This run uses the ASAP7 PDK with modified .lib files. The gates' delay, capacitance and power values were changed, so the results differ from those of the original ASAP7. The other PDK files (.lef, .gds, wire RC) are unchanged.

`src/rtl/aes_stream_pkg.sv`:
```
// Shared definitions for the AES byte-stream front end: block geometry,
// common data types and the byte-index to bit-position mapping used by both
// the byte-to-block assembler and the block-to-byte serializer.
package aes_stream_pkg;

   localparam int unsigned AES_BLOCK_BYTES = 32'd16;
   localparam int unsigned AES_WORD_BYTES  = 32'd4;

   typedef logic [7:0]   byte_t;
   typedef logic [31:0]  word_t;
   typedef logic [127:0] block_t;

   // FIPS-197 order puts byte 0 in the most significant lane. Returns the
   // MSB bit index of byte k inside an nbytes-wide vector, for use with -: 8.
   function automatic int unsigned fips_byte_msb(input int unsigned k,
                                                 input int unsigned nbytes);
      return (32'd8 * nbytes) - 32'd1 - (32'd8 * k);
   endfunction

endpackage : aes_stream_pkg

```
`src/rtl/block_out_buffer.sv`:
```
// Single-slot output register with valid/ready handshake. A load always wins
// over a handshake in the same cycle, so the slot stays FULL when the old
// block leaves and a new one arrives together. Data is held after the slot
// empties so the last block stays visible.
module block_out_buffer
   import aes_stream_pkg::*;
#(
   parameter int unsigned W = 32'd128
) (
   input  logic         clk,
   input  logic         rst,
   input  logic         i_load,
   input  logic [W-1:0] i_load_data,
   input  logic         i_out_ready,
   output logic [W-1:0] o_data,
   output logic         o_valid,
   output logic         o_handshake
);

   localparam logic [0:0] ST_EMPTY = 1'b0;
   localparam logic [0:0] ST_FULL  = 1'b1;

   logic [0:0]   r_state;
   logic [0:0]   w_state_nxt;
   logic [W-1:0] r_data;

   assign o_valid     = (r_state == ST_FULL);
   assign o_handshake = o_valid && i_out_ready;
   assign o_data      = r_data;

   // Next-state: a load fills the slot, a handshake without load empties it.
   always_comb begin
      w_state_nxt = r_state;
      case (r_state)
         ST_EMPTY: begin
            if (i_load) w_state_nxt = ST_FULL;
            else        w_state_nxt = ST_EMPTY;
         end
         ST_FULL: begin
            if (i_load)           w_state_nxt = ST_FULL;
            else if (i_out_ready) w_state_nxt = ST_EMPTY;
            else                  w_state_nxt = ST_FULL;
         end
         default: w_state_nxt = ST_EMPTY;
      endcase
   end

   // Slot state register.
   always_ff @(posedge clk) begin
      if (rst) r_state <= ST_EMPTY;
      else     r_state <= w_state_nxt;
   end

   // Block data register; only changes on load so it is stable while stalled.
   always_ff @(posedge clk) begin
      if (rst)         r_data <= '0;
      else if (i_load) r_data <= i_load_data;
      else             r_data <= r_data;
   end

endmodule : block_out_buffer

```
`src/rtl/serial_to_parallel.sv`:
```
// Byte-stream to block assembler. Bytes arrive one per cycle over
// valid/ready, are packed in FIPS-197 order into an accumulator, and each
// completed block is handed to a single-slot output buffer. The accumulator
// doubles as a second block of buffering when the output is stalled.
module serial_to_parallel
   import aes_stream_pkg::*;
#(
   parameter int unsigned BLOCK_BYTES = AES_BLOCK_BYTES
) (
   input  logic                     clk,
   input  logic                     rst,
   input  logic [7:0]               in_data,
   input  logic                     in_valid,
   output logic                     in_ready,
   input  logic                     sync_clr,
   output logic [8*BLOCK_BYTES-1:0] out_data,
   output logic                     out_valid,
   input  logic                     out_ready
);

   localparam int unsigned W     = 32'd8 * BLOCK_BYTES;
   localparam int unsigned CNT_W = $clog2(BLOCK_BYTES);
   localparam logic [CNT_W-1:0] CNT_LAST = CNT_W'(BLOCK_BYTES - 32'd1);

   logic [W-1:0]     r_acc;
   logic [CNT_W-1:0] r_cnt;
   logic             r_acc_full;

   logic [W-1:0]     w_acc_next;
   logic [W-1:0]     w_load_data;
   logic             w_accept;
   logic             w_last;
   logic             w_hs;
   logic             w_drain;
   logic             w_load;

   // in_ready depends only on registered acc_full and the clear/reset inputs.
   assign in_ready = !r_acc_full && !sync_clr && !rst;
   assign w_accept = in_valid && in_ready;
   assign w_last   = w_accept && (r_cnt == CNT_LAST);

   // A pending block moves out on handshake unless it is being discarded.
   assign w_drain  = w_hs && r_acc_full && !sync_clr;
   assign w_load   = (w_last && (!out_valid || out_ready)) || w_drain;

   // Completed block goes straight out; a pending block comes from acc.
   assign w_load_data = r_acc_full ? r_acc : w_acc_next;

   // Accumulator with the incoming byte merged at lane r_cnt.
   for (genvar k = 0; k < BLOCK_BYTES; k++) begin : g_lane
      localparam int unsigned MSB = fips_byte_msb(k, BLOCK_BYTES);
      assign w_acc_next[MSB -: 8] = (r_cnt == CNT_W'(k)) ? in_data
                                                         : r_acc[MSB -: 8];
   end

   // Accumulator: capture each accepted byte in place.
   always_ff @(posedge clk) begin
      if (rst)           r_acc <= '0;
      else if (w_accept) r_acc <= w_acc_next;
      else               r_acc <= r_acc;
   end

   // Byte counter: advances per accepted byte, wraps at block end.
   always_ff @(posedge clk) begin
      if (rst)                r_cnt <= '0;
      else if (sync_clr)      r_cnt <= '0;
      else if (w_last)        r_cnt <= '0;
      else if (w_accept)      r_cnt <= r_cnt + CNT_W'(1);
      else                    r_cnt <= r_cnt;
   end

   // Pending-block flag: set when a block completes into a stalled output.
   always_ff @(posedge clk) begin
      if (rst)                                  r_acc_full <= 1'b0;
      else if (sync_clr)                        r_acc_full <= 1'b0;
      else if (w_drain)                         r_acc_full <= 1'b0;
      else if (w_last && out_valid && !out_ready) r_acc_full <= 1'b1;
      else                                      r_acc_full <= r_acc_full;
   end

   block_out_buffer #(
      .W (W)
   ) u_out_buf (
      .clk         (clk),
      .rst         (rst),
      .i_load      (w_load),
      .i_load_data (w_load_data),
      .i_out_ready (out_ready),
      .o_data      (out_data),
      .o_valid     (out_valid),
      .o_handshake (w_hs)
   );

endmodule : serial_to_parallel

```
`config.mk`:
```
export PLATFORM = asap7
export DESIGN_NAME = serial_to_parallel
export DESIGN_NICKNAME = d
export VERILOG_FILES = /design/src/rtl/aes_stream_pkg.sv /design/src/rtl/block_out_buffer.sv /design/src/rtl/serial_to_parallel.sv
export SDC_FILE = /design/constraint.sdc
export NUM_CORES = 1
export LEC_CHECK = 0
export ABC_AREA = 1
export BC_NLDM_LIB_FILES = /design/modified/asap7sc7p5t_AO_RVT_FF_nldm_211120.lib /design/modified/asap7sc7p5t_INVBUF_RVT_FF_nldm_220122.lib /design/modified/asap7sc7p5t_OA_RVT_FF_nldm_211120.lib /design/modified/asap7sc7p5t_SIMPLE_RVT_FF_nldm_211120.lib /design/modified/asap7sc7p5t_SEQ_RVT_FF_nldm_220123.lib
export BUFFER_PORTS_ARGS = -buffer_cell BUFx2_ASAP7_75t_R
export CAP_MARGIN = 20
export CORE_ASPECT_RATIO = 0.7
export CORE_UTILIZATION = 44
export CORNER = BC
export DETAILED_ROUTE_END_ITERATION = 7
export SYNTH_ARGS = -nofsm -noshare
export SYNTH_HDL_FRONTEND = slang
export SYNTH_HIERARCHICAL = 1
export SYNTH_MINIMUM_KEEP_SIZE = 0
export SYNTH_SLANG_ARGS = --single-unit
export TNS_END_PERCENT = 10
```
`constraint.sdc`:
```
# times in ps, capacitances in fF
create_clock -name clk -period 310 [get_ports clk]
set_clock_uncertainty 15 [all_clocks]
set_input_delay 31 -clock clk [delete_from_list [all_inputs] [get_ports clk]]
set_output_delay 31 -clock clk [all_outputs]
set_load 0.5 [all_outputs]
```
`asap7_excerpts/config.mk`:
```
# From asap7/config.mk (excerpt)
# The design's config.mk overrides what is set with ?=.
export DONT_USE_CELLS          = *x1p*_ASAP7* *xp*_ASAP7*
export DONT_USE_CELLS          += SDF* ICG*
export PLACE_DENSITY ?= 0.60
export MIN_ROUTING_LAYER       ?= M2
export MIN_CLK_ROUTING_LAYER   ?= M4
export MAX_ROUTING_LAYER       ?= M7
```
`asap7_excerpts/tech.lef`:
```
# From asap7/lef/asap7_tech_1x_201209.lef (excerpt)
LAYER M1
  TYPE ROUTING ;
  DIRECTION VERTICAL ;
  PITCH 0.036 ;
  WIDTH 0.018 ;
END M1
LAYER M2
  TYPE ROUTING ;
  DIRECTION HORIZONTAL ;
  WIDTH 0.018 ;
  PITCH 0.045 0.036 ;
END M2
LAYER M3
  TYPE ROUTING ;
  DIRECTION VERTICAL ;
  PITCH 0.036 ;
  WIDTH 0.018 ;
END M3
LAYER M4
  TYPE ROUTING ;
  DIRECTION HORIZONTAL ;
  PITCH 0.048 ;
  WIDTH 0.024 ;
END M4
LAYER M5
  TYPE ROUTING ;
  DIRECTION VERTICAL ;
  PITCH 0.048 ;
  WIDTH 0.024 ;
END M5
LAYER M6
  TYPE ROUTING ;
  DIRECTION HORIZONTAL ;
  PITCH 0.064 ;
  WIDTH 0.032 ;
END M6
LAYER M7
  TYPE ROUTING ;
  DIRECTION VERTICAL ;
  PITCH 0.064 ;
  WIDTH 0.032 ;
  TYPE ROUTING ;
  DIRECTION VERTICAL ;
END M7
# From asap7/lef/asap7sc7p5t_28_R_1x_220121a.lef (excerpt)
SITE asap7sc7p5t
  CLASS CORE ;
  SIZE 0.054 BY 0.270 ;
END asap7sc7p5t
```
`asap7_excerpts/setRC.tcl`:
```
# From asap7/setRC.tcl (excerpt)
# Resistance in kohm and capacitance in fF, per um of wire. Final timing uses extracted values instead.
set_layer_rc -layer M2 -resistance 4.62311E-02 -capacitance 1.84542E-01
set_layer_rc -layer M3 -resistance 3.63251E-02 -capacitance 1.53955E-01
set_layer_rc -layer M4 -resistance 2.03083E-02 -capacitance 1.89434E-01
set_layer_rc -layer M5 -resistance 1.93005E-02 -capacitance 1.71593E-01
set_layer_rc -layer M6 -resistance 1.18619E-02 -capacitance 1.76146E-01
set_layer_rc -layer M7 -resistance 1.25311E-02 -capacitance 1.47030E-01
set_wire_rc -signal -resistance 3.23151E-02 -capacitance 1.73323E-01
set_wire_rc -clock -resistance 5.13971E-02 -capacitance 1.44549E-01
```
`asap7_excerpts/modified/cells.lib`:
```
/* modified .lib (not the original values) */
/* An excerpt, not the whole library; the values are the modified ones that the flow read. It holds,
   for a selection of cell families, the type with the most total area after synthesis (run 1). Some
   cells of the worst setup path after layout (run 1) are included. Delay tables are given for some
   arcs of that path, cut to the rows and columns near its slews and loads. Further tables are
   examples, with their first few index points only. All files have the units and conditions of the
   first. Everything else is left out. */
/* /design/modified/asap7sc7p5t_AO_RVT_FF_nldm_211120.lib (modified) */
library (asap7sc7p5t_AO_RVT_FF_nldm_211120) {
  delay_model : table_lookup;
  capacitive_load_unit (1,ff);
  leakage_power_unit : "1pW";
  time_unit : "1ps";
  voltage_unit : "1V";
  input_threshold_pct_fall : 50;
  input_threshold_pct_rise : 50;
  nom_voltage : 0.77;
  output_threshold_pct_fall : 50;
  output_threshold_pct_rise : 50;
  slew_lower_threshold_pct_fall : 10;
  slew_lower_threshold_pct_rise : 10;
  slew_upper_threshold_pct_fall : 90;
  slew_upper_threshold_pct_rise : 90;
  lu_table_template (delay_template_7x7_x1) {
    variable_1 : input_net_transition;
    variable_2 : total_output_net_capacitance;
  }
  power_lut_template (power_template_7x7_x1) {
    variable_1 : input_transition_time;
    variable_2 : total_output_net_capacitance;
  }
  cell (AOI21x1_ASAP7_75t_R) {
    area : 0.11664;
    leakage_power () {
      value : 75.1371;
    }
    pin (Y) {
      direction : output;
      function : "(!A1 * !B) + (!A2 * !B)";
      max_capacitance : 23.04;
      timing () {
        related_pin : "A1";
        timing_sense : negative_unate;
        timing_type : combinational;
        cell_rise (delay_template_7x7_x1) {
          index_1 ("5, 10");
          index_2 ("0.36, 0.72");
          values ( \
            "6.44559, 7.56472", \
            "7.46102, 8.70515" \
          );
        }
      }
      internal_power () {
        related_pin : "B";
        when : "(!A1 * !A2)";
        rise_power (power_template_7x7_x1) {
          index_1 ("5, 10, 20");
          index_2 ("0.36, 0.72");
          values ( \
            "0.198128, 0.201045", \
            "0.194794, 0.196412", \
            "0.197383, 0.197962" \
          );
        }
      }
    }
    pin (A1) {
      direction : input;
      capacitance : 1.25219;
    }
    pin (A2) {
      direction : input;
      capacitance : 1.10067;
    }
    pin (B) {
      direction : input;
      capacitance : 1.25404;
    }
  }
}
/* /design/modified/asap7sc7p5t_INVBUF_RVT_FF_nldm_220122.lib (modified) */
library (asap7sc7p5t_INVBUF_RVT_FF_nldm_211120) {
  lu_table_template (delay_template_7x7_x1) {
    variable_1 : input_net_transition;
    variable_2 : total_output_net_capacitance;
  }
  cell (BUFx2_ASAP7_75t_R) {
    area : 0.0729;
    pin (Y) {
      direction : output;
      function : "A";
      max_capacitance : 92.16;
      timing () {
        related_pin : "A";
        timing_sense : positive_unate;
        timing_type : combinational;
        cell_fall (delay_template_7x7_x1) {
          index_1 ("10, 20, 40");
          index_2 ("1.44, 2.88");
          values ( \
            "16.386, 18.7972", \
            "19.7929, 22.2135", \
            "24.9753, 27.537" \
          );
        }
      }
    }
    pin (A) {
      direction : input;
      capacitance : 0.628976;
    }
  }
  cell (BUFx6f_ASAP7_75t_R) {
    area : 0.1458;
    leakage_power () {
      value : 495.767;
    }
    pin (Y) {
      direction : output;
      function : "A";
      max_capacitance : 184.32;
    }
    pin (A) {
      direction : input;
      capacitance : 1.45314;
    }
  }
  cell (INVx1_ASAP7_75t_R) {
    area : 0.04374;
    leakage_power () {
      value : 29.3546;
    }
    pin (Y) {
      direction : output;
      function : "!A";
      max_capacitance : 46.08;
    }
    pin (A) {
      direction : input;
      capacitance : 0.615344;
    }
  }
  cell (INVx2_ASAP7_75t_R) {
    area : 0.05832;
    pin (Y) {
      direction : output;
      function : "!A";
      max_capacitance : 92.16;
      timing () {
        related_pin : "A";
        timing_sense : negative_unate;
        timing_type : combinational;
        cell_rise (delay_template_7x7_x1) {
          index_1 ("20, 40, 80");
          index_2 ("1.44, 2.88, 5.76");
          values ( \
            "6.2768, 8.5598, 12.0376", \
            "8.34328, 11.3628, 16.0817", \
            "11.2043, 15.3248, 21.6092" \
          );
        }
      }
    }
    pin (A) {
      direction : input;
      capacitance : 1.1884;
    }
  }
}
/* /design/modified/asap7sc7p5t_OA_RVT_FF_nldm_211120.lib (modified) */
library (asap7sc7p5t_OA_RVT_FF_nldm_211120) {
  lu_table_template (delay_template_7x7_x1) {
    variable_1 : input_net_transition;
    variable_2 : total_output_net_capacitance;
  }
  cell (OAI21x1_ASAP7_75t_R) {
    area : 0.11664;
    leakage_power () {
      value : 109.89;
    }
    pin (Y) {
      direction : output;
      function : "(!A1 * !A2) + (!B)";
      max_capacitance : 46.08;
      timing () {
        related_pin : "A1";
        timing_sense : negative_unate;
        timing_type : combinational;
        cell_rise (delay_template_7x7_x1) {
          index_1 ("5, 10, 20");
          index_2 ("0.72, 1.44");
          values ( \
            "7.70034, 9.63544", \
            "9.22082, 11.1256", \
            "11.7583, 14.1142" \
          );
        }
      }
    }
    pin (A1) {
      direction : input;
      capacitance : 1.28878;
    }
    pin (A2) {
      direction : input;
      capacitance : 1.12208;
    }
    pin (B) {
      direction : input;
      capacitance : 1.43405;
    }
  }
}
/* /design/modified/asap7sc7p5t_SIMPLE_RVT_FF_nldm_211120.lib (modified) */
library (asap7sc7p5t_SIMPLE_RVT_FF_nldm_250407) {
  lu_table_template (delay_template_7x7) {
    variable_1 : input_net_transition;
    variable_2 : total_output_net_capacitance;
  }
  power_lut_template (power_template_7x7) {
    variable_1 : input_transition_time;
    variable_2 : total_output_net_capacitance;
  }
  cell (AND2x2_ASAP7_75t_R) {
    area : 0.08748;
    cell_leakage_power : 135.256;
    leakage_power () {
      value : 135.256;
    }
    pin (Y) {
      direction : output;
      function : "(A * B)";
      max_capacitance : 92.16;
      timing () {
        related_pin : "A";
        timing_sense : positive_unate;
        timing_type : combinational;
        cell_rise (delay_template_7x7) {
          index_1 ("5, 10");
          index_2 ("1.44, 2.88, 5.76");
          values ( \
            "14.0734, 16.4832, 20.6401", \
            "15.0128, 17.4203, 21.5717" \
          );
        }
      }
    }
    pin (A) {
      direction : input;
      capacitance : 0.605114;
    }
    pin (B) {
      direction : input;
      capacitance : 0.617402;
    }
  }
  cell (NAND2x2_ASAP7_75t_R) {
    area : 0.1458;
    cell_leakage_power : 259.964;
    leakage_power () {
      value : 259.964;
    }
    pin (Y) {
      direction : output;
      function : "(!A) + (!B)";
      max_capacitance : 92.16;
      timing () {
        related_pin : "A";
        timing_sense : negative_unate;
        timing_type : combinational;
        cell_rise (delay_template_7x7) {
          index_1 ("5, 10, 20");
          index_2 ("1.44, 2.88, 5.76");
          values ( \
            "8.08734, 10.2059, 14.3181", \
            "9.81605, 11.9474, 16.0859", \
            "12.8365, 15.3876, 19.7052" \
          );
        }
      }
    }
    pin (A) {
      direction : input;
      capacitance : 2.37197;
    }
    pin (B) {
      direction : input;
      capacitance : 2.51059;
    }
  }
  cell (NOR2x1_ASAP7_75t_R) {
    area : 0.08748;
    cell_leakage_power : 48.6253;
    leakage_power () {
      value : 48.6253;
    }
    pin (Y) {
      direction : output;
      function : "(!A * !B)";
      max_capacitance : 46.08;
      timing () {
        related_pin : "A";
        timing_sense : negative_unate;
        timing_type : combinational;
        cell_fall (delay_template_7x7) {
          index_1 ("80, 160, 320");
          index_2 ("1.44, 2.88");
          values ( \
            "18.8545, 24.5077", \
            "24.7917, 32.1222", \
            "33.0771, 42.6432" \
          );
        }
      }
      internal_power () {
        related_pin : "B";
        rise_power (power_template_7x7) {
          index_1 ("5, 10");
          index_2 ("0.72, 1.44, 2.88");
          values ( \
            "0.419599, 0.429296, 0.437095", \
            "0.408818, 0.41686, 0.427458" \
          );
        }
      }
    }
    pin (A) {
      direction : input;
      capacitance : 1.02407;
    }
    pin (B) {
      direction : input;
      capacitance : 1.03794;
    }
  }
  cell (OR2x2_ASAP7_75t_R) {
    area : 0.08748;
    cell_leakage_power : 203.986;
    leakage_power () {
      value : 203.986;
    }
    pin (Y) {
      direction : output;
      function : "(A) + (B)";
      max_capacitance : 92.16;
      timing () {
        related_pin : "A";
        timing_sense : positive_unate;
        timing_type : combinational;
        cell_rise (delay_template_7x7) {
          index_1 ("5, 10, 20");
          index_2 ("1.44, 2.88, 5.76");
          values ( \
            "9.14157, 10.649, 13.3063", \
            "10.1404, 11.6439, 14.3062", \
            "12.023, 13.5264, 16.1816" \
          );
        }
      }
    }
    pin (A) {
      direction : input;
      capacitance : 0.585601;
    }
    pin (B) {
      direction : input;
      capacitance : 0.583483;
    }
  }
  cell (XOR2x2_ASAP7_75t_R) {
    area : 0.16038;
    cell_leakage_power : 258.661;
    leakage_power () {
      value : 258.661;
    }
    pin (Y) {
      direction : output;
      function : "(A * !B) + (!A * B)";
      max_capacitance : 92.16;
      timing () {
        related_pin : "A";
        timing_sense : non_unate;
        timing_type : combinational;
        cell_rise (delay_template_7x7) {
          index_1 ("5, 10");
          index_2 ("1.44, 2.88, 5.76");
          values ( \
            "20.8891, 23.227, 27.2067", \
            "22.216, 24.5576, 28.5365" \
          );
        }
      }
    }
    pin (A) {
      direction : input;
      capacitance : 1.01574;
    }
    pin (B) {
      direction : input;
      capacitance : 1.10337;
    }
  }
}
/* /design/modified/asap7sc7p5t_SEQ_RVT_FF_nldm_220123.lib (modified) */
library (asap7sc7p5t_SEQ_RVT_FF_nldm_220123) {
  lu_table_template (delay_template_7x7) {
    variable_1 : input_net_transition;
    variable_2 : total_output_net_capacitance;
  }
  power_lut_template (passive_power_template_7x1) {
    variable_1 : input_transition_time;
  }
  cell (DFFHQNx1_ASAP7_75t_R) {
    area : 0.2916;
    leakage_power () {
      value : 152.205;
    }
    pin (QN) {
      direction : output;
      function : "IQN";
      max_capacitance : 46.08;
    }
    pin (CLK) {
      direction : input;
      capacitance : 0.51679;
      internal_power () {
        when : "(!D * !QN)";
        fall_power (passive_power_template_7x1) {
          index_1 ("5, 10");
          values ( \
            "0.394167, 0.390985" \
          );
        }
      }
    }
    pin (D) {
      direction : input;
      capacitance : 0.615136;
    }
    ff (IQN,IQNN) {
      clocked_on : "CLK";
      next_state : "!D";
    }
  }
  cell (DFFHQNx3_ASAP7_75t_R) {
    area : 0.32076;
    pin (QN) {
      direction : output;
      function : "IQN";
      max_capacitance : 92.16;
      timing () {
        related_pin : "CLK";
        timing_sense : non_unate;
        timing_type : rising_edge;
        cell_fall (delay_template_7x7) {
          index_1 ("10, 20");
          index_2 ("1.44, 2.88");
          values ( \
            "50.8077, 54.2934", \
            "53.7461, 57.2334" \
          );
        }
      }
    }
    pin (CLK) {
      direction : input;
      capacitance : 0.516952;
    }
    pin (D) {
      direction : input;
      capacitance : 0.615425;
    }
    ff (IQN,IQNN) {
      clocked_on : "CLK";
      next_state : "!D";
    }
  }
}
```
# results with the modified .lib
-- Use of the excerpt's cells after synthesis (run 1)
- cells by type (cell type ; number ; area of all instances (um2)):
    DFFHQNx1 ; 262 ; 76.399
    NOR2x1 ; 591 ; 51.701
    AOI21x1 ; 226 ; 26.361
    OAI21x1 ; 168 ; 19.596
    AND2x2 ; 97 ; 8.486
    BUFx6f ; 53 ; 7.727
    INVx1 ; 142 ; 6.211
    BUFx2 ; 73 ; 5.322
    OR2x2 ; 35 ; 3.062
    NAND2x2 ; 9 ; 1.312
    INVx2 ; 9 ; 0.525
    XOR2x2 ; 2 ; 0.321
    types not in the excerpt (14) ; 361 ; 45.592
    all cells ; 2028 ; 252.613

-- Slew, load and delay along the final worst setup path (run 1)
Loads are pin plus wire capacitance. Wire resistance can move a delay away from a plain table lookup.
- path type: reg-to-output
- launch clock arrival: 72.1 ps
- arc by arc (cell type ; arc ; edges ; wire delay to the input (ps) ; input transition (ps) ; load (fF) ; cell delay (ps) ; output arrival (ps)):
    DFFHQNx3 ; CLK to QN ; rise to fall ; 0.0 ; 15.6 ; 2.79 ; 55.7 ; 127.8
    INVx2 ; A to Y ; fall to rise ; 0.2 ; 22.9 ; 3.10 ; 9.1 ; 137.1
    BUFx10 ; A to Y ; rise to rise ; 0.2 ; 11.4 ; 135.11 ; 39.8 ; 177.1
    NOR2x1 ; A to Y ; rise to fall ; 21.1 ; 128.3 ; 2.13 ; 25.4 ; 223.6
    BUFx2 ; A to Y ; fall to fall ; 0.7 ; 30.9 ; 0.76 ; 21.4 ; 245.7
- data arrival time: 245.8 ps
- data required time: 264.0 ps
- path slack: 18.2 ps

# results with the modified .lib
==> results of run 1 <==
## final timing paths
kind                        startpoint                    to  slack [ps]
hold reg to reg   u_out_buf/o_data[59]  u_out_buf/o_data[59]          30
setup / recovery            r_acc_full              in_ready          18
hold / removal                     rst  u_out_buf/o_data[21]           7
setup reg to reg              r_cnt[1]  u_out_buf/o_data[74]          25
## cell usage in the layout (no fill, tap or decap), types with 2 or more instances in the layout
master and count:
BUFx2 178, INVx3 2, AND2x2 97, OAI21x1 168, BUFx3 32, INVx1 144, NOR2x1 591, INVx2 8
XOR2x2 2, OR3x1 9, BUFx6f 18, NOR3x1 168, NOR2x2 6, OR2x2 35, NAND2x2 11, AOI21x1 226
NAND2x1 10, BUFx8 8, BUFx16f 13, AO21x1 129, DFFHQNx1 261, BUFx12 3
## tightest hold or removal path, delay by kind of cell
family          cells  cell delay (ps)
compound gates      1                9
buf+inv             4               57
simple gates        1                6
## power groups by stage
stage / clock [mW] / combinational (mW) / sequential, mW
final: 0.863 / 0.269 / 0.743
after CTS: 0.876 / 0.270 / 0.744
after global routing: 0.910 / 0.283 / 0.744
after floorplan: 0 / 0.234 / 0.764
after global placement: 0 / 0.258 / 0.766
after detailed placement: 0 / 0.260 / 0.767
## cell families (layout without fill, tap and decap cells)
logic type,after synthesis,count (layout),share of synthesized area
flip-flops,262,262,0.3024
XOR/XNOR,2,2,0.001270
AND/OR/NAND/NOR,929,929,0.3737
AO/OA/AOI/OAI,525,525,0.2273
buffers and inverters,310,410,0.09523
## metal layers
layer,global-route usage,share of wire,up-vias
M4,0.01787,0.060,111
M3,0.1887,0.47,658
M1,-,-,6668
M2,0.2472,0.45,9521
M6,0,0,0
M5,0.01101,0.018,0
M7,0,0,-
## Yosys cell counts
master	number	share of area
NOR3x1	168	0.11
INVx5	1	0.00040
NAND2x2	9	0.0052
BUFx3	7	0.0024
AND3x1	1	0.00035
OAI21x1	168	0.078
OR2x2	35	0.012
BUFx5	2	0.00092
NOR2x1	591	0.20
AOI21x1	226	0.10
OA21x2	1	0.00040
BUFx6f	53	0.031
DFFHQNx1	262	0.30
INVx3	2	0.00058
OR4x1	1	0.00040
INVx1	142	0.025
BUFx12f	5	0.0052
OR3x1	9	0.0031
INVx2	9	0.0021
XOR2x2	2	0.0013
BUFx2	73	0.021
AND2x2	97	0.034
NOR2x2	6	0.0035
AO21x1	130	0.045
BUFx4f	16	0.0074
NAND2x1	12	0.0042
## timing repair
item                                   in CTS  in global routing
hold buffers                               37                  0
endpoints found under the hold margin      44                  0
gates resized for setup                     2                  0
setup endpoints to repair                   1                  0
## metrics by stage
| stage | worst slack [ps] | cells | hold WS [ps] |
|---|---|---|---|
| 2_1_floorplan | 57.85 | 2028 | 10.42 |
| 3_3_place_gp | 34.13 | 2247 | 28.54 |
| 3_5_place_dp | 31.68 | 2247 | 28.52 |
| 4_1_cts | 12.68 | 2310 | 3.498 |
| 5_1_grt | 5.936 | 2311 | 5.079 |
| 6_report | 18.21 | 2311 | 6.611 |
## state kept, by name, indices dropped and copies added, names as in the netlist
name and cells:
u_out_buf/o_valid 1, u_out_buf/o_data 128, r_cnt 4, r_acc_full 1
r_acc 128
## final cells by class
type                    instances  area (µm²)  area share
multi-input cells            1456       152.3      0.5717
flip-flops and latches        262       76.43      0.2869
repair buffers                230       18.92     0.07104
inverters                     154       7.013     0.02633
clock buffers                  23       5.949     0.02233
well taps                     183       5.336     0.02003
clock inverters                 3      0.4374    0.001642
==> results.md, run 1 <==
- Status: finished, final reports clean
- Pwr/cell area: 7040 nW/µm²
- TritonCTS clock tree: built
- Total global routing overflow: 0
- M4 WL post-DR: approximately 330 µm
- Routed wire length: about 5.4 mm
- Critical path endpoint category: output pin
- GPL Wtd Cong: 0.5451
- Crit Path Max Fanout: 130
- Type of origin of the critical path: flop
- Critical path class: reg -> out
- Gr usage total: 0.09582
- 1st-pass router iterations: 4
- Combinational power share: 0.143
- Synthesized area: 252.6 µm²
- M2 wire length: ~2.5 mm
- Post-synth net total: between 2,000 and 2,500
- Max rail drop VDD: 5920 µV
- Setup violators final: 0
- Wire length of the first global-routing pass: 8.400 mm
- RSZ-0062 raised after global routing: false
- Total number of cells along the worst setup path: 4
- Clk pwr share: 0.460
- Max-cap violations: 0
- Cts bufs inserted: 15
- Full die area: around 680 µm²
- Final Power: roughly 1.9 mW
- Drt wl/cell: 2.355 µm
- Clock Path Buffers: 3
- Port Buffer Count: 142
- Yosys warning count: 33
- Rel. slew slack: 0.3436
- Maximum clock frequency: ~3400 MHz
- Slew of the pin with the lowest slew margin: 210.0 ps
- Worst-path clk slew: between 15 and 20 ps
- Root buffer cell: BUFx8
- Setup TNS: 0 ps
- Cell-internal power: 1.176 mW
- Residual DRC count: 0
- Net Sw Frac: 0.3730
- Diodes inserted: 0
- Hold depth: 6
- DR iter-0 viols: 210
- Share of layout cells above drive strength 1: 0.1978
- Reg power frac: 0.396
- Routed vias/inst: roughly 7.3
- Final instance area: 266.4 µm²
- Chip width: between 30 and 40 µm
- Hold Violations, Final: 0
- Fillers: between 2,000 and 3,000
- CP bufs+invs: 3
- Largest net degree at the start of global routing: 131
- Post-DP HPWL: 3.464 mm
- IO Pins: 143
- CP delay by family, top: buffers and inverters
- DP Area: between 200 and 300 µm²
- CTS H-tree depth: 1
- Period utilization: 0.9413
- WP data arrival: about 250 ps
- Cells after Synth: ~2,000
- Worst-path cell chain: INVx2, BUFx10, NOR2x1, BUFx2
- Final core utilization: 0.4731
- Layout area overhead: 5.454%
- Wire length on M3: 2.545 mm
- Psw: 699.6 µW
- Worst path max stage delay: about 56 ps
- Final min period: 291.8 ps
- Netlist cell types: 26
- Leakage Power: 199.8 nW
- Core footprint: ~560 µm²
- Vias in the first global route: between 15,000 and 20,000
- Worst Hold Class: in -> reg
- Via count: 16,958
- Layout Nets: 2,132
- Pins Over Slew Limit: 0
- Number of routed nets with antenna violations: 0
- Crit path required time: 264 ps
- # clock sinks: 262
- Seq/Total Area, Yosys: 0.3024
- Num rows: 73
- Clk Latency, worst-skew pair: 74 ps
- Setup Fix Bufs, Post-CTS: 0
- Critical-path top delay cell: DFFHQNx3
- FF-to-FF path depth: 7
- Die Y: ~22 µm
- Post-synthesis register bit count: 262
- Mapped Avg Cell Area: 0.1246 µm²
- Initial Util: 0.4487
Power figures use the tool's default switching activity.
==> run 2, diff against run 1 <==
- ABC_AREA: 1 -> default
# results with the modified .lib
==> run 2 against run 1 <==
Die area fell by 21%. Cell area decreased by 22%. Critical path depth grew 2. Total power fell by 13%. Critical path type is now reg -> reg. Clock power fell by 2%. Final cell count down 21%. Sequential cell count did not move. Worst hold slack got worse by 1.5 ps. Core utilization decreased by 0.21 points.
==> results.md, run 2 <==
- Status: finished, final reports clean
- Dominant cell type by area after synthesis: DFFHQNx1
- Hold depth: 3
- Share of the synthesized area in the top cell type: 0.3894
- RSZ-0062 raised after global routing: false
- Min-delay src: in_data[7]
- Max-cap violations: 0
- Largest net degree at the start of global routing: 97
- Psw: 570.2 µW
- WP data arrival: 308 ps
- Post-synth net total: 1,629
- Crit Path Max Fanout: 18
- Residual DRC count: 0
- Setup violators final: 0
- Total global routing overflow: 0
- Cts bufs inserted: 15
- Hold Path Sink: r_acc[47]
- Die Y: about 20 µm
- Vias in the first global route: 12,139
- Top-count cell post-synth: DFFHQNx1
- Max rail drop VDD: roughly 4300 µV
- Type of origin of the critical path: flop
- Worst Hold Class: in -> reg
- Routed wire length: 4.148 mm
- Wire length of the first global-routing pass: 6.386 mm
- Core footprint: 441.6 µm²
- GPL Wtd Cong: between 0.5 and 0.6
- Layout Nets: 1,678
- Netlist cell types: 25
- Clk pwr share: 0.520
- Hold Violations, Final: 0
- Top post-synthesis cells by area: DFFHQNx1 (39%), OA21x2 (12%), NOR2x1 (11%), AND2x2 (7.0%), AO21x1 (4.6%)
- # clock sinks: 262
- Mapped Avg Cell Area: 0.1214 µm²
- Slew of the pin with the lowest slew margin: about 140 ps
- Most frequent cells in the layout: DFFHQNx1 (262), NOR2x1 (252), OA21x2 (233)
- Root buffer cell: BUFx8
- Synthesized area: between 150 and 200 µm²
- M2 wire length: 1.826 mm
- Critical path class: reg -> reg
- Post-synthesis register bit count: 262
- Via count: ~13,000
- Chip width: roughly 27 µm
- Worst reg2reg startpoint: r_cnt[3]
- Fillers: 2,425
- Pwr/cell area: 7838 nW/µm²
- DR iter-0 viols: 301
- Wire length on M3: 1.932 mm
- Final min period: around 260 ps
- 1st-pass router iterations: 4
- Crit path from: r_cnt[3]
- Cells after Synth: 1,616
- Ys async rst share: 0
- Share of layout cells above drive strength 1: 0.3630
- Cts repair resizes: 0
- Leakage Power: 180.3 nW
- Pins Over Slew Limit: 0
- Most common cell after layout, fill and taps aside: DFFHQNx1
- Worst-path clk slew: 17 ps
- CTS H-tree depth: 1
- Critical path endpoint category: flop
- Port Buffer Count: 142
- Final instance area: 208.0 µm²
- Crit path required time: 355 ps
- Yosys warning count: 33
- Rel. slew slack: 0.5593
- Full die area: 535.8 µm²
- Gr usage total: 0.09139
- Reg2reg end: r_acc[24]
- M4 WL post-DR: 270 µm
- Diodes inserted: 0
- Drt wl/cell: between 2 and 2.5 µm
- Final cell count without fillers: 1,835
- Routed vias/inst: 7.132
- Period utilization: 0.8471
- Final Power: 1.631 mW
- Cell-internal power: between 1 and 1.5 mW
- Layout area overhead: 6.018%
- Hold Slack: 5.063 ps
- Initial Util: 0.4443
- Reg power frac: 0.423
- Num rows: 65
- IO Pins: about 140
- Post-DP HPWL: around 2.7 mm
- DP Area: 200.8 µm²
- R2r setup slk: 47 ps
- TritonCTS clock tree: built
- Combinational power share: 0.057
- Number of routed nets with antenna violations: 0
- Clock Path Buffers: 3
- Net Sw Frac: 0.3497
- Clk Latency, worst-skew pair: just over 70 ps
- Most instantiated cells after synthesis: DFFHQNx1 (262), NOR2x1 (252), OA21x2 (233)
- Post-placement cell count: ~1,800
- Setup TNS: 0 ps
- Seq/Total Area, Yosys: 0.3894
- FF-to-FF path depth: 6
- Maximum clock frequency: 3808 MHz
- Top_reg_cell synth: DFFHQNx1
==> run 2: metal layers <==
layer  up-vias  GRT usage  part of all wire
M1        5262          -                 -
M2        7160     0.2307              0.44
M3         530     0.1775              0.47
M4         136    0.01945             0.065
M5           0    0.01662             0.029
M6           0          0                 0
M7           -          0                 0
==> run 2: repair_timing <==
| action | 4_1_cts | 5_1_grt |
|---|---|---|
| endpoints found under the hold margin | 44 | 0 |
| setup buffers | 0 | 0 |
| hold buffers | 10 | 0 |
==> run 2: layout make-up <==
type                       instances  area (µm²)  area share
inverter                         138       6.065     0.02916
clock inverter                     5       1.123    0.005397
multi-input combinational       1068       100.3      0.4823
clock buffer                      19       5.424     0.02607
tap                              163       4.753     0.02285
sequential                       262       76.40      0.3673
timing repair buffer             180       13.94     0.06700
==> run 2: cells by family after synthesis <==
logic type,share of synthesized area
XOR/XNOR,0.001635
buffers and inverters,0.09935
AND/OR/NAND/NOR,0.3018
flip-flops,0.3894
AO/OA/AOI/OAI,0.2079
==> run 2: power by group through the flow <==
stage               Combinational, mW  Clock [mW]  Sequential [mW]
detailed placement             0.0910           0            0.715
finish                         0.0929       0.848            0.690
CTS                            0.0932       0.860            0.691
global placement               0.0911           0            0.715
global route                   0.0974       0.894            0.689
floorplan                      0.0796           0            0.714
==> run 2: worst max path at each step <==
stage | to | cells after the start
5_1_grt | r_acc[25] | 6
3_3_place_gp | r_acc[24] | 6
6_report | r_acc[24] | 6
4_1_cts | r_acc[24] | 6
3_5_place_dp | r_acc[25] | 6
2_1_floorplan | u_out_buf/o_data[100] | 11
==> run 2: through the flow <==
stage | util | setup slack [ps]
4_1_cts | 0.4710 | 52.31
3_3_place_gp | 0.4546 | 53.66
3_5_place_dp | 0.4546 | 49.99
2_1_floorplan | - | 31.59
5_1_grt | 0.4710 | 42.50
6_report | 0.4710 | 47.41
==> run 2: worst max-delay path, cell delays in order, from the launching register on <==
cell and delay, ps:
DFFHQNx1 70, BUFx3 35, INVx1 12, AND2x2 35, BUFx3 40, AND3x1 22, OA21x2 15
==> run 3, diff against run 2 <==
- clock period: 310 -> 270 ps (I/O delays scaled with it)
# results with the modified .lib
==> run 3 against run 2 <==
Sequential power up 15%. Total power up 9.3%. Cell area up 0.63%. Worst setup slack worse by 27 ps. Combinational power up 21%. Sequential cell count unchanged. Critical endpoint is now u_out_buf/o_data[49]. Largest cell class unchanged. Largest power group unchanged.
==> results.md, run 3 (synthesis gave the netlist of run 2 again) <==
- Gr usage total: 0.09070
- Clk Latency, worst-skew pair: roughly 70 ps
- 1st-pass router iterations: 4
- Via count: roughly 13,000
- IO Pins: 143
- Period utilization: 0.9235
- M4 WL post-DR: 271 µm
- Root buffer cell: BUFx8
- WP data arrival: 302 ps
- CTS H-tree depth: 1
- Fillers: roughly 2,400
- Num rows: 65
- # clock sinks: 262
- Final Power: 1.782 mW
- Critical path class: reg -> reg
- Diodes inserted: 0
- Final cell count without fillers: 1,855
- Status: finished, final reports clean
- Number of routed nets with antenna violations: 0
- Hold depth: 3
- Total global routing overflow: 0
- Most common cell after layout, fill and taps aside: DFFHQNx1
- Layout Nets: roughly 1,700
- Core footprint: 441.6 µm²
- Wire length on M3: 1.908 mm
- Rel. slew slack: 0.4245
- Layout area overhead: 6.687%
- Residual DRC count: 0
- Post-placement cell count: ~1,800
- DR iter-0 viols: 157
- Worst-path clk slew: 15 ps
- Worst slack, placed: 21.38 ps
- Pwr/cell area: 8511 nW/µm²
- Largest net degree at the start of global routing: 89
- Setup violators final: 0
- Crit path required time: ~320 ps
- Hold Slack: 3.577 ps
- Die Y: 19.67 µm
- Worst Hold Class: in -> reg
- Vias in the first global route: 12,163
- DR top layer: M5
- Hold Path Sink: r_acc[14]
- Cts bufs inserted: 14
- Port Buffer Count: 142
- Final min period: 249.3 ps
- Maximum clock frequency: 4011 MHz
- Crit Path Max Fanout: 16
- M2 wire length: 1.782 mm
- Fin worst setup slack: just over 20 ps
- Drt wl/cell: ~2.2 µm
- Critical path endpoint category: flop
- Wire length of the first global-routing pass: 6.331 mm
- Chip width: 27.24 µm
- GPL Wtd Cong: 0.5564
- Sequential cell area: 76.40 µm²
- Clock Path Buffers: 3
- Leakage Power: 185.3 nW
- Full die area: 535.8 µm²
- Slew of the pin with the lowest slew margin: 184.2 ps
- Max rail drop VDD: 4150 µV
- Routed vias/inst: 7.049
- Max-cap violations: 0
- Hold Violations, Final: 0
- Pins Over Slew Limit: 0
- Reg2reg end: u_out_buf/o_data[49]
- Setup TNS: 0 ps
- Final instance area: 209.3 µm²
- Area of the multi-input gates: 100.4 µm²
- Post-DP HPWL: between 2 and 3 mm
- Setup Fix Bufs, Post-CTS: 0
- DP Area: just over 200 µm²
- Most frequent cells in the layout: DFFHQNx1 (262), NOR2x1 (252), OA21x2 (233)
- FF-to-FF path depth: 7
- Min-delay src: in_data[6]
- Share of layout cells above drive strength 1: 0.3694
- R2r setup slk: 21 ps
- Type of origin of the critical path: flop
- Worst reg2reg startpoint: r_cnt[3]
- Routed wire length: 4.079 mm
- Final core utilization: 0.4740
- Initial Util: 0.4443
- RSZ-0062 raised after global routing: false
- TritonCTS clock tree: built
run 3: area by class of cell:
cell class,instances,area share
clock buffer,17,0.02354
clock inverter,4,0.0008358
inverter,138,0.02897
multi-input combinational,1068,0.4795
sequential,262,0.3650
tap,163,0.02271
timing repair buffer,203,0.07947
run 3: worst max-delay path by stage:
stage	from	endpoint	slack, ps	cells after the start
floorplan	r_acc_full	u_out_buf/o_data[104]	2	11
global placement	r_cnt[3]	u_out_buf/o_data[53]	23	6
detailed placement	r_cnt[3]	u_out_buf/o_data[49]	21	6
CTS	r_cnt[3]	u_out_buf/o_data[55]	22	7
global route	r_cnt[3]	u_out_buf/o_data[55]	14	7
finish	r_cnt[3]	u_out_buf/o_data[49]	21	7
run 3: where the power goes:
part	switching, mW	internal [mW]
Sequential	0.00291	0.789
Combinational	0.0924	0.0193
Clock	0.510	0.367
Total	0.606	1.18
run 3: repair_timing:
action,in CTS,in global routing
resized for setup,0,0
endpoints found under the setup margin,0,0
hold buffers,10,1
endpoints found under the hold margin,46,1
run 3: critical path, stage by stage, from the launching register on:
cell and delay (ps):
DFFHQNx1 65, BUFx3 34, NOR2x1 11, AND3x1 54
NOR2x1 13, AO21x1 19, AND2x2 14, OA21x2 16
run 3: routing by layer:
metal,track usage,vias to the layer above
M1,-,5304
M2,0.2292,7061
M3,0.1778,584
M4,0.01808,127
M5,0.01564,0
M6,0,0
M7,0,-
